<file path="src/rtl/alu_issue_if.sv">
// alu_issue_if: registered ALU issue bundle handed from decode to execute.
interface alu_issue_if #(parameter int XLEN = 32);
    logic            valid;
    logic            ready;
    logic [3:0]      alu_op;
    logic [XLEN-1:0] alu_a;
    logic [XLEN-1:0] alu_b;
    logic [4:0]      rd;
    logic            wr_en;
    logic [31:0]     pc;
    logic            is_alu;
    logic            illegal;
    modport master (output valid, alu_op, alu_a, alu_b, rd, wr_en, pc, is_alu, illegal, input ready);
    modport slave  (input valid, alu_op, alu_a, alu_b, rd, wr_en, pc, is_alu, illegal, output ready);
endinterface

</file>
<file path="src/rtl/alu_issue.sv">
// alu_issue: RV32I decode/issue stage for ALU-class opcodes into a single-entry output register.
// Define ALU_ISSUE_ILLEGAL_EN to flag unsupported ALU encodings (SRA/SRAI, bad funct7) as illegal.
module alu_issue #(parameter int XLEN = 32) (
    input  logic            clk,
    input  logic            rst,
    input  logic            in_valid,
    output logic            in_ready,
    input  logic [31:0]     in_instr,
    input  logic [31:0]     in_pc,
    output logic [4:0]      rs1_idx,
    output logic [4:0]      rs2_idx,
    input  logic [XLEN-1:0] rs1_data,
    input  logic [XLEN-1:0] rs2_data,
    input  logic            flush,
    alu_issue_if.master     out
);
    localparam logic [3:0] ALU_NONE   = 4'd0;
    localparam logic [3:0] ALU_SHIFTL = 4'd1;
    localparam logic [3:0] ALU_SHIFTR = 4'd2;
    localparam logic [3:0] ALU_ADD    = 4'd4;
    localparam logic [3:0] ALU_SUB    = 4'd6;
    localparam logic [3:0] ALU_AND    = 4'd7;
    localparam logic [3:0] ALU_OR     = 4'd8;
    localparam logic [3:0] ALU_XOR    = 4'd9;
    localparam logic [3:0] ALU_LT     = 4'd10;
    localparam logic [3:0] ALU_LTS    = 4'd11;
    localparam logic [6:0] OPC_LUI    = 7'b0110111;
    localparam logic [6:0] OPC_AUIPC  = 7'b0010111;
    localparam logic [6:0] OPC_OPIMM  = 7'b0010011;
    localparam logic [6:0] OPC_OP     = 7'b0110011;
`ifdef ALU_ISSUE_ILLEGAL_EN
    localparam bit ILL_EN = 1'b1;
`else
    localparam bit ILL_EN = 1'b0;
`endif
    logic [6:0]      opc, f7;
    logic [2:0]      f3;
    logic [4:0]      rd;
    logic [31:0]     imm_i, imm_u;
    logic [3:0]      f3_op, d_op;
    logic [XLEN-1:0] d_a, d_b;
    logic            d_alu, d_bad, d_ill, shift, sub;
    assign opc      = in_instr[6:0];
    assign rd       = in_instr[11:7];
    assign f3       = in_instr[14:12];
    assign f7       = in_instr[31:25];
    assign rs1_idx  = in_instr[19:15];
    assign rs2_idx  = in_instr[24:20];
    assign imm_i    = {{20{in_instr[31]}}, in_instr[31:20]};
    assign imm_u    = {in_instr[31:12], 12'b0};
    assign shift    = f3[1:0] == 2'b01;
    assign sub      = f7 == 7'h20 && f3 == 3'b000;
    assign d_ill    = ILL_EN && d_bad;
    assign in_ready = !out.valid || out.ready;
    always_comb begin
        case (f3)
            3'b000:  f3_op = ALU_ADD;
            3'b001:  f3_op = ALU_SHIFTL;
            3'b010:  f3_op = ALU_LTS;
            3'b011:  f3_op = ALU_LT;
            3'b100:  f3_op = ALU_XOR;
            3'b101:  f3_op = ALU_SHIFTR;
            3'b110:  f3_op = ALU_OR;
            default: f3_op = ALU_AND;
        endcase
    end
    // Shifts carry only the shift amount in b since the ALU shifts by the full operand.
    always_comb begin
        d_alu = 1'b1;
        d_bad = 1'b0;
        d_op  = ALU_ADD;
        d_a   = rs1_data;
        d_b   = rs2_data;
        if (opc == OPC_LUI) begin
            d_a = '0;
            d_b = imm_u;
        end else if (opc == OPC_AUIPC) begin
            d_a = in_pc;
            d_b = imm_u;
        end else if (opc == OPC_OPIMM) begin
            d_op  = f3_op;
            d_b   = shift ? {27'b0, in_instr[24:20]} : imm_i;
            d_bad = shift && f7 != 7'h00;
        end else if (opc == OPC_OP) begin
            d_op  = sub ? ALU_SUB : f3_op;
            d_b   = shift ? {27'b0, rs2_data[4:0]} : rs2_data;
            d_bad = f7 != 7'h00 && !sub;
        end else begin
            d_alu = 1'b0;
            d_op  = ALU_NONE;
        end
    end
    always_ff @(posedge clk or posedge rst) begin
        if (rst) begin
            out.valid   <= 1'b0;
            out.alu_op  <= '0;
            out.alu_a   <= '0;
            out.alu_b   <= '0;
            out.rd      <= '0;
            out.wr_en   <= 1'b0;
            out.pc      <= '0;
            out.is_alu  <= 1'b0;
            out.illegal <= 1'b0;
        end else if (flush) begin
            out.valid <= 1'b0;
        end else if (in_valid && in_ready) begin
            out.valid   <= 1'b1;
            out.alu_op  <= d_op;
            out.alu_a   <= d_a;
            out.alu_b   <= d_b;
            out.rd      <= rd;
            out.wr_en   <= d_alu && !d_ill && rd != 5'd0;
            out.pc      <= in_pc;
            out.is_alu  <= d_alu;
            out.illegal <= d_ill;
        end else if (out.ready) begin
            out.valid <= 1'b0;
        end
    end
endmodule

</file>
<file path="src/flat_wrapper.sv">
// flat-port wrapper written by rule: the top's interface ports become plain ports
module alu_issue_flat 
#(parameter int XLEN = 32)
  (clk, rst, in_valid, in_ready, in_instr, in_pc, rs1_idx, rs2_idx, rs1_data, rs2_data, flush, out_valid, out_alu_op, out_alu_a, out_alu_b, out_rd, out_wr_en, out_pc, out_is_alu, out_illegal, out_ready);
  alu_issue_if #(.XLEN(XLEN)) out_i ();
  input  logic clk;
  input  logic rst;
  input  logic in_valid;
  output logic in_ready;
  input  logic [31:0] in_instr;
  input  logic [31:0] in_pc;
  output logic [4:0] rs1_idx;
  output logic [4:0] rs2_idx;
  input  logic [XLEN-1:0] rs1_data;
  input  logic [XLEN-1:0] rs2_data;
  input  logic flush;
  output wire logic [$bits(out_i.valid)-1:0] out_valid;
  output wire logic [$bits(out_i.alu_op)-1:0] out_alu_op;
  output wire logic [$bits(out_i.alu_a)-1:0] out_alu_a;
  output wire logic [$bits(out_i.alu_b)-1:0] out_alu_b;
  output wire logic [$bits(out_i.rd)-1:0] out_rd;
  output wire logic [$bits(out_i.wr_en)-1:0] out_wr_en;
  output wire logic [$bits(out_i.pc)-1:0] out_pc;
  output wire logic [$bits(out_i.is_alu)-1:0] out_is_alu;
  output wire logic [$bits(out_i.illegal)-1:0] out_illegal;
  input wire logic [$bits(out_i.ready)-1:0] out_ready;
  assign out_valid = out_i.valid;
  assign out_alu_op = out_i.alu_op;
  assign out_alu_a = out_i.alu_a;
  assign out_alu_b = out_i.alu_b;
  assign out_rd = out_i.rd;
  assign out_wr_en = out_i.wr_en;
  assign out_pc = out_i.pc;
  assign out_is_alu = out_i.is_alu;
  assign out_illegal = out_i.illegal;
  assign out_i.ready = out_ready;
  alu_issue #(.XLEN(XLEN)) u_core (.clk(clk), .rst(rst), .in_valid(in_valid), .in_ready(in_ready), .in_instr(in_instr), .in_pc(in_pc), .rs1_idx(rs1_idx), .rs2_idx(rs2_idx), .rs1_data(rs1_data), .rs2_data(rs2_data), .flush(flush), .out(out_i));
endmodule
</file>
<file path="config.mk">
export PLATFORM = asap7
export DESIGN_NAME = alu_issue_flat
export DESIGN_NICKNAME = d
export VERILOG_FILES = /design/src/rtl/alu_issue_if.sv /design/src/rtl/alu_issue.sv /design/src/flat_wrapper.sv
export SDC_FILE = /design/constraint.sdc
export NUM_CORES = 1
export LEC_CHECK = 0
export ABC_AREA = 1
export BUFFER_PORTS_ARGS = -buffer_cell BUFx4_ASAP7_75t_R
export CAP_MARGIN = 20
export CORE_MARGIN = 0.75
export CORE_UTILIZATION = 35
export CORNER = BC
export CTS_CLUSTER_DIAMETER = 30
export CTS_CLUSTER_SIZE = 28
export DETAILED_ROUTE_END_ITERATION = 8
export MAX_ROUTING_LAYER = M5
export PLACE_DENSITY_LB_ADDON = 0.15
export SKIP_LAST_GASP = 1
export SYNTH_ARGS = -nofsm -noshare
export SYNTH_HDL_FRONTEND = slang
export SYNTH_SLANG_ARGS = --single-unit
</file>
<file path="constraint.sdc">
# times in ps, capacitances in fF
create_clock -name clk -period 655 [get_ports clk]
set_clock_uncertainty 10 [all_clocks]
set_input_delay 163.75 -clock clk [delete_from_list [all_inputs] [get_ports clk]]
set_output_delay 163.75 -clock clk [all_outputs]
set_load 5 [all_outputs]
</file>
==> metrics, run 1 <==
Clock Latency Late Sink=53 ps; # clock sinks=around 110; number of port buffers=251; num rows=61; DRT antenna net count=0; Die Y=~18 um; clk buf depth=2; combinational family with the most area after synthesis=compound AO/OA/AOI/OAI gates; Synth top area share=42.3%; PostCTS Resize Cnt=0; Post-route DRC=0; aggregate global routing overflow=0; XOR/XNOR Fraction of Synth Area=0.331%; clock root buffer=BUFx4; RSZ-0062 raised after global routing=no; Final Setup Violations=0; Crit Path Category=input pin to flop; first-pass GRT wire length=3780 um; simple-gate share of the synthesized area=21.3%; Final period util=62.6%; Highest Clock Rate=2440 MHz; Max-cap violations=0; yosys warns=1; Layout area overhead=33.7%; vias=7419; Synth cell types=27; Initial Util=35.4%; maximum vdd ir drop=0.00202 V; largest net degree at the start of global routing=roughly 110; Core ar.=273 sq um; Final Max Slew Viols=0; DR WL M4=around 240 um; Synth Cell Area=96.8 sq um; crit start category=input pin; WL M3=1050 um; CTS tree=built; adder-cell area share of the yosys netlist=0%; post-CTS setup buffers=0; post-route total power=0.726 mW; final hold violation count=0; critical path endpoint category=flop; Synth area leaders=DFFASRHQNx1, OAI21x1, NAND2x1, INVx1, NOR2x1; Die Area=around 330 sq um; HP Class=flop to flop; drt first pass iters=4; Mapped Avg Cell Area=0.126 sq um; Reg clk slew, reported paths=24 ps; cts bufs inserted=9; WL/cell=1.99 um; largest stage delay on the critical path=around 60 ps; total track usage=11.9%; M2 Wirelength=a little over 1000 um; Die Wd=18.1 um; vias in the first global route=~7000; sequential fraction of the synthesis area=42.3%; layout cell share with drive strength beyond 1=between 20% and 30%; DPL Wire Length=1790 um; minimum clock period=410 ps; worst-path fanout max=54; # IOs=between 200 and 300; CP max-delay cell=INVx3; # diodes=0; CP dominant cell by count=NAND2x1; WL final=~2400 um; CP Cell Sequence=BUFx4, INVx1, NAND2x1, NOR2x2, INVx3, BUFx6f, AOI21x1, OAI21x1, NAND2x1; final RePlAce weighted congestion=0.568; Synth Register Bits=108; layout net count=1226; status=finished, final reports clean; synthesized instance count=770; Lkg Pwr=61.6 nW; Worst EP required=roughly 680 ps; most frequent cells in the layout=BUFx4, INVx1, OAI21x1, DFFASRHQNx1, TIEHIx1; leading cell type in the layout, fill and taps excluded=BUFx4; Cell Pwr Density=5610 nW/um^2; Max-slew headroom=29.0%; drt initial violations=101; setup TNS=0 ps; DR vias/cell=6.08; # hold bufs at CTS=0; worst slew pin tran=227 ps; H-tree level count=3; area leader, netlist=DFFASRHQNx1; Compound-Gate Fraction of Synth Area=about a quarter; CP Data Arrival Time=438 ps
-- per-layer routing --
layer	track usage, %	vias to the layer above	part of all wire (%)
M6	-	0	0
M5	3.28	0	5.2
M7	-	-	0
M4	3.19	127	10
M3	16.6	440	43
M1	-	2879	-
M2	22.4	3973	41
-- worst paths after layout --
| check | to | slack, ps | from | depth (start not counted) |
|---|---|---|---|---|
| max reg2reg | u_core.out.alu_b[26]$_DFFE_PP0P_ | 316 | u_core.out.valid$_DFFE_PP0P_ | 7 |
| min reg2reg | u_core.out.is_alu$_DFFE_PP0P_ | 30 | u_core.out.is_alu$_DFFE_PP0P_ | 1 |
| min in group asynchronous | u_core.out.pc[7]$_DFFE_PP0P_ | 125 | rst | 3 |
| max | u_core.out.alu_b[26]$_DFFE_PP0P_ | 245 | flush | 9 |
| min | u_core.out.is_alu$_DFFE_PP0P_ | 30 | u_core.out.is_alu$_DFFE_PP0P_ | 1 |
| max in group asynchronous | u_core.out.alu_b[6]$_DFFE_PP0P_ | 433 | rst | 3 |
-- through the flow --
| step | setup slack [ps] | hold slack [ps] | instance area, sq um | cells | utilization [%] |
|---|---|---|---|---|---|
| floorplan | 282 | 27.1 | 101 | 877 | - |
| global placement | 201 | 30.3 | 127 | 1204 | 46.6 |
| detailed placement | 192 | 30.2 | 127 | 1204 | 46.6 |
| CTS | 247 | 30.5 | 129 | 1220 | 47.4 |
| global route | 236 | 31.5 | 129 | 1220 | 47.4 |
| finish | 245 | 30.0 | 129 | 1220 | 47.4 |
-- critical path, delay by kind of cell --
kind            cells  cell delay (ps)
simple gates        3               63
buf+inv             4              131
compound gates      2               38
-- final cells by class --
class / instances / area (sq um)
multi-input combinational: 436 / 44.0
clock buffer: 11 / 1.33
tie: 109 / 4.77
inverter: 172 / 7.68
timing repair buffer: 257 / 26.3
sequential: 108 / 40.9
clock inverter: 5 / 0.904
tap: 122 / 3.56
fill: 1523 / 144
-- logic make-up after synthesis --
group                     Yosys count
other                               2
buffers and inverters             224
and+or+nand+nor                   225
DFF                               108
xor gates and xnor gates            2
AOI/OAI and AO/OA                 209
-- where the power goes --
part           internal, mW  leakage, nW  switching [mW]
logic                 0.136         47.9           0.179
clock network        0.0566         1.45          0.0928
registers             0.244         12.3          0.0175
-- Yosys cell counts --
library cell / number
OA21x2: 7
INVx2: 4
BUFx4f: 1
AO22x1: 2
INVx4: 1
BUFx2: 40
BUFx3: 9
DFFASRHQNx1: 108
NOR2x2: 3
NOR3x2: 1
AND2x2: 4
INVx3: 1
OAI21x1: 126
BUFx6f: 2
NAND3x1: 4
OR4x1: 2
INVx1: 166
NOR3x1: 2
NAND2x1: 94
XOR2x2: 2
NAND2x2: 2
NOR2x1: 79
AND3x1: 34
TIEHIx1: 1
AOI21x1: 30
AO21x1: 44
TIELOx1: 1
-- registers in the layout, summed over array words and instances (netlist names) --
signal             flops
u_core.out.alu_a      32
u_core.out.alu_b      32
u_core.out.alu_op      4
u_core.out.is_alu      1
u_core.out.pc         32
u_core.out.rd          5
u_core.out.valid       1
u_core.out.wr_en       1
Power figures use the tool's default switching activity.
==> run 2, diff against run 1 <==
==> constraint.sdc (replaced) <==
# times in ps, capacitances in fF
create_clock -name clk -period 364 [get_ports clk]
set_clock_uncertainty 10 [all_clocks]
set_input_delay 91 -clock clk [delete_from_list [all_inputs] [get_ports clk]]
set_output_delay 91 -clock clk [all_outputs]
set_load 5 [all_outputs]
==> metrics, run 2 (synthesized netlist as in run 1, its figures left out) <==
RSZ-0062 raised after global routing=no (unchanged); # hold bufs at CTS=0 (unchanged); final instance area=130 sq um (was 129 sq um); Core ar.=273 sq um (unchanged); drt initial violations=117 (was 101); WL/cell=1.93 um (was 1.99 um); # clock sinks=108 (unchanged); Final Max Slew Viols=0 (unchanged); placed cell area=128 sq um (was 127 sq um); DR vias/cell=6.06 (was 6.08); leading cell type in the layout, fill and taps excluded=BUFx4 (unchanged); Cell Pwr Density=9940 nW/um^2 (was 5610 nW/um^2); worst slew pin tran=132 ps (was 227 ps); clk buf depth=2 (unchanged); Max-slew headroom=58.8% (was 29.0%); Max-cap violations=0 (unchanged); Worst EP required=392 ps (was 683 ps); final hold violation count=0 (unchanged); PostCTS Resize Cnt=0 (unchanged); Final Setup Violations=0 (unchanged); drt first pass iters=4 (unchanged); Initial Util=35.4% (unchanged); Lkg Pwr=62.9 nW (was 61.6 nW); H-tree level count=3 (unchanged); maximum vdd ir drop=0.00336 V (was 0.00202 V); crit start category=input pin (unchanged); CP Data Arrival Time=282 ps (was 438 ps); Die Wd=18.1 um (unchanged); critical path endpoint category=flop (unchanged); Final period util=between 60% and 70%; layout cell share with drive strength beyond 1=27.8% (was 27.2%); Highest Clock Rate=3930 MHz; status=finished, final reports clean (unchanged); M2 Wirelength=973 um (was 1010 um); # fillers=1509 (was 1523); worst-path fanout max=32 (was 54); leading registers by flop count=u_core.out.alu_a (32), u_core.out.alu_b (32), u_core.out.pc (32) (unchanged); CTS tree=built (unchanged); Crit Path Category=input pin to flop (unchanged); number of port buffers=251 (unchanged); setup TNS=0 ps (unchanged); final RePlAce weighted congestion=0.562 (was 0.568); clock root buffer=BUFx4 (unchanged); Layout area overhead=34.8% (was 33.7%); FF-to-FF setup slack=115 ps (was 316 ps); post-CTS setup buffers=0 (unchanged); cts bufs inserted=9 (unchanged); DR WL M4=236 um (was 244 um); WL M3=1040 um (was 1050 um); WL final=2370 um (was 2430 um); vias in the first global route=7183 (was 7167); Critical Path Start=in_instr[1] (was flush); vias=7444 (was 7419); largest net degree at the start of global routing=50 (was 109); Clock Latency Late Sink=50 ps (was 53 ps); # diodes=0 (unchanged); DPL Wire Length=1830 um (was 1790 um); Critical R2R Launch=u_core.out.valid$_DFFE_PP0P_ (unchanged); Hold Crit Start=u_core.out.is_alu$_DFFE_PP0P_ (unchanged); HP Class=flop to flop (unchanged); total track usage=11.7% (was 11.9%); # IOs=253 (unchanged); most frequent cells in the layout=BUFx4, INVx1, OAI21x1, DFFASRHQNx1, TIEHIx1 (unchanged); Die Y=18.1 um (unchanged); minimum clock period=254 ps; DRT antenna net count=0 (unchanged); Hold Worst Slack=29.3 ps (was 30.0 ps); aggregate global routing overflow=0 (unchanged); Final WS setup=110 ps (was 245 ps); layout net count=1234 (was 1226); Reg clk slew, reported paths=25 ps (was 24 ps); num rows=61 (unchanged); Post-route DRC=0 (unchanged); DP Worst Slack=62.0 ps (was 192 ps); Die Area=329 sq um (unchanged); Multi-input gate area=44.0 sq um (unchanged); Register Area=40.9 sq um (unchanged); first-pass GRT wire length=3690 um (was 3780 um)
## run 2: cell types whose count changed in the layout (fill, tap and decap cells not counted), sizes merged
cell / change
INV: +1
BUF: +7
## run 2: where the power goes
| group | switching [mW] | total [mW] | internal [mW] | leakage [nW] |
|---|---|---|---|---|
| sequential | 0.0317 | 0.470 | 0.439 | 12.3 |
| clock | 0.172 | 0.260 | 0.0875 | 1.36 |
| combinational | 0.321 | 0.566 | 0.245 | 49.2 |
| total | 0.525 | 1.30 | 0.771 | 62.9 |
## run 2: layout make-up
type,count,share of cell area [%]
Timing Repair Buffer,265,20.9
Tie cell,109,3.66
Inverter,172,5.89
Clock buffer,10,0.838
Sequential cell,108,31.4
Clock inverter,6,0.827
Tap cell,122,2.73
Multi-Input combinational cell,436,33.7
## run 2: layer usage
metal	share of wire [%]	track usage [%]
M5	5.3	3.21
M3	44	16.6
M4	9.9	3.20
M2	41	21.4
M6	0	-
M7	0	-
## run 2: critical path: stages
cell and delay, ps:
BUFx4 16, NAND2x1 16, NOR2x2 24, BUFx3 35, AOI21x1 14, BUFx6f 30
OAI21x1 18, OAI21x1 11
## run 2: final timing paths
| kind | depth (start not counted) | endpoint |
|---|---|---|
| setup / recovery | 8 | u_core.out.alu_a[9]$_DFFE_PP0P_ |
| hold / removal | 1 | u_core.out.is_alu$_DFFE_PP0P_ |
| setup reg to reg | 7 | u_core.out.alu_b[13]$_DFFE_PP0P_ |
| hold reg to reg | 1 | u_core.out.is_alu$_DFFE_PP0P_ |
| max in group asynchronous | 3 | u_core.out.alu_b[14]$_DFFE_PP0P_ |
| min in group asynchronous | 2 | u_core.out.pc[10]$_DFFE_PP0P_ |
## run 2: through the flow
stage	utilization, %	cells	total power [mW]
2_1_floorplan	-	877	0.840
3_3_place_gp	47.0	1212	1.05
3_5_place_dp	47.0	1212	1.05
4_1_cts	47.8	1228	1.31
5_1_grt	47.8	1228	1.34
6_report	47.8	1228	1.30
==> run 3, diff against run 2 <==
==> constraint.sdc (replaced) <==
# times in ps, capacitances in fF
create_clock -name clk -period 210 [get_ports clk]
set_clock_uncertainty 10 [all_clocks]
set_input_delay 52.5 -clock clk [delete_from_list [all_inputs] [get_ports clk]]
set_output_delay 52.5 -clock clk [all_outputs]
set_load 5 [all_outputs]
==> metrics, run 3 (synthesized netlist as in run 1, its figures left out) <==
status=finished, final reports clean (unchanged); Highest Clock Rate=4880 MHz; CP Data Arrival Time=143 ps (was 282 ps); most frequent cells in the layout=BUFx4, INVx1, OAI21x1, DFFASRHQNx1, TIEHIx1 (unchanged); Clock Latency Late Sink=50 ps (about the same); critical path endpoint category=output port (was flop); drt initial violations=130 (was 117); kind of cell adding the most delay to the critical path=flip-flops (was buffers and inverters); num rows=61 (unchanged); Final Setup Violations=0 (unchanged); CP Cell Sequence=NOR2x1, INVx1, BUFx4f (was BUFx4, NAND2x1, NOR2x2, BUFx3, AOI21x1, BUFx6f, OAI21x1, OAI21x1); Post-route DRC=0 (unchanged); # diodes=0 (unchanged); final design utilization=49.2% (was 47.8%); Lkg Pwr=68.2 nW (was 62.9 nW); DRT antenna net count=0 (unchanged); Crit Path Category=flop to output port (was input pin to flop); final hold violation count=0 (unchanged); Critical Path Stages=3 (was 8); GR Util M3=17.1% (was 16.6%); clk buf depth=2 (unchanged); CTS tree=built (unchanged); leading cell type in the layout, fill and taps excluded=BUFx4 (unchanged); switching part of the total=39.4% (was 40.5%); minimum clock period=205 ps; DPL Wire Length=1920 um (was 1830 um); vias in the first global route=7403 (was 7183); placed cell area=132 sq um (was 128 sq um); Layout area overhead=38.7% (was 34.8%); switching power=0.884 mW (was 0.525 mW); Max-cap violations=0 (unchanged); DR vias/cell=6.07 (was 6.06); first-pass GRT wire length=3810 um (was 3690 um); logic gate share of total power=44.7% (was 43.7%); register share of total power=36.3% (about the same); H-tree level count=3 (unchanged); worst-path fanout max=2 (was 32); Cell Pwr Density=16700 nW/um^2 (was 9940 nW/um^2); clock root buffer=BUFx4 (unchanged); WP buf/inv=2 (was 3); maximum vdd ir drop=0.00606 V (was 0.00336 V); crit start category=flop (was input pin); Max-slew headroom=73.9% (was 58.8%); HP Class=input pin to flop (was flop to flop); Initial Util=35.4% (unchanged); WL/cell=1.92 um (was 1.93 um); setup TNS=0 ps (unchanged); CP endpoint=in_ready (was u_core.out.alu_a[9]$_DFFE_PP0P_); largest net degree at the start of global routing=48 (was 50); Final period util=97.6%; R2R Path End=u_core.out.alu_b[24]$_DFFE_PP0P_ (was u_core.out.alu_b[13]$_DFFE_PP0P_); GR peak layer=M2 (unchanged); Core ar.=273 sq um (unchanged); Clock power frac=19.0% (was 20.0%); total track usage=12.0% (was 11.7%); vias=7689 (was 7444); Hold Worst Slack=7.10 ps (was 29.3 ps); Die Y=18.1 um (unchanged); number of port buffers=251 (unchanged); aggregate global routing overflow=0 (unchanged); Reg clk slew, reported paths=24 ps (was 25 ps); Final Max Slew Viols=0 (unchanged); Worst EP required=148 ps (was 392 ps); RSZ-0062 raised after global routing=yes (was no); M4 Use GR=3.14% (was 3.20%); M2 Track Usage GR=22.3% (was 21.4%); WL final=2440 um (was 2370 um); Critical R2R Launch=u_core.out.valid$_DFFE_PP0P_ (unchanged); layout net count=1272 (was 1234); Die Area=329 sq um (unchanged); worst slew pin tran=83.4 ps (was 132 ps); drt first pass iters=3 (was 4); # IOs=253 (unchanged); Critical Path Start=u_core.out.valid$_DFFE_PP0P_ (was in_instr[1]); final RePlAce weighted congestion=0.588 (was 0.562); final instance area=134 sq um (was 130 sq um); CP max-delay cell=DFFASRHQNx1 (was BUFx3); # clock sinks=108 (unchanged); Placed Cells=1248 (was 1212); leading registers by flop count=u_core.out.alu_a (32), u_core.out.alu_b (32), u_core.out.pc (32) (unchanged); Die Wd=18.1 um (unchanged); Int Pwr=1.36 mW (was 0.771 mW); layout cell share with drive strength beyond 1=30.2% (was 27.8%); largest stage delay on the critical path=51 ps (was 35 ps); Final Non-Filler Cells=1266 (was 1228); FF-to-FF setup slack=8 ps (was 115 ps); cts bufs inserted=9 (unchanged); Reg2Reg Depth=9 (was 7)
==> run 3: metrics by stage <==
step / total power, mW / setup slack (ps)
floorplan: 1.45 / 6.44
global placement: 1.84 / -3.40
detailed placement: 1.84 / -3.06
CTS: 2.26 / 0.674
global route: 2.32 / -1.08
finish: 2.25 / 4.96
==> run 3: per-layer routing <==
metal  part of all wire [%]  routed length (um)
M4                       11                 272
M2                       40                 975
M5                      4.6                 112
M6                        0                   0
M3                       44                1080
M7                        0                   0
==> run 3: repair_timing <==
item / CTS / global route
setup buffers: 1 / 0
pin swaps: 1 / 1
hold buffers: 1 / 0
endpoints found under the hold margin: 7 / 0
setup endpoints to repair: 1 / 1
gates resized for setup: 0 / 2
==> run 3: power groups by stage <==
stage | combinational (mW) | clock [mW] | sequential [mW]
6_report | 1.00 | 0.427 | 0.815
3_3_place_gp | 1.01 | 0 | 0.834
5_1_grt | 1.05 | 0.455 | 0.823
2_1_floorplan | 0.623 | 0 | 0.830
3_5_place_dp | 1.01 | 0 | 0.835
4_1_cts | 1.01 | 0.436 | 0.816
==> run 3: final cells by class <==
class | count | area (sq um)
Multi-Input combinational cell | 436 | 44.0
Tap cell | 122 | 3.56
Timing Repair Buffer | 303 | 31.7
Clock inverter | 3 | 0.248
Tie cell | 109 | 4.77
Sequential cell | 108 | 40.9
Inverter | 172 | 7.68
Clock buffer | 13 | 1.37
Fill cell | 1535 | 139
==> run 3: worst register-to-register path: cells and delay by family, from the launching register on <==
kind	cells	stage delay, ps
flip-flops	1	51
AND/OR/NAND/NOR	3	36
AO/OA/AOI/OAI	2	25
buffers and inverters	4	68
==> run 3: worst min-delay path by stage <==
stage | slack, ps | endpoint | depth (start not counted) | start
after floorplan | 27 | u_core.out.is_alu$_DFFE_PP0P_ | 1 | u_core.out.is_alu$_DFFE_PP0P_
after global placement | 28 | u_core.out.is_alu$_DFFE_PP0P_ | 1 | u_core.out.is_alu$_DFFE_PP0P_
after detailed placement | 29 | u_core.out.is_alu$_DFFE_PP0P_ | 1 | u_core.out.is_alu$_DFFE_PP0P_
after CTS | 5 | u_core.out.pc[9]$_DFFE_PP0P_ | 2 | in_pc[9]
after global routing | 3 | u_core.out.pc[14]$_DFFE_PP0P_ | 2 | in_pc[14]
final | 7 | u_core.out.pc[31]$_DFFE_PP0P_ | 2 | in_pc[31]
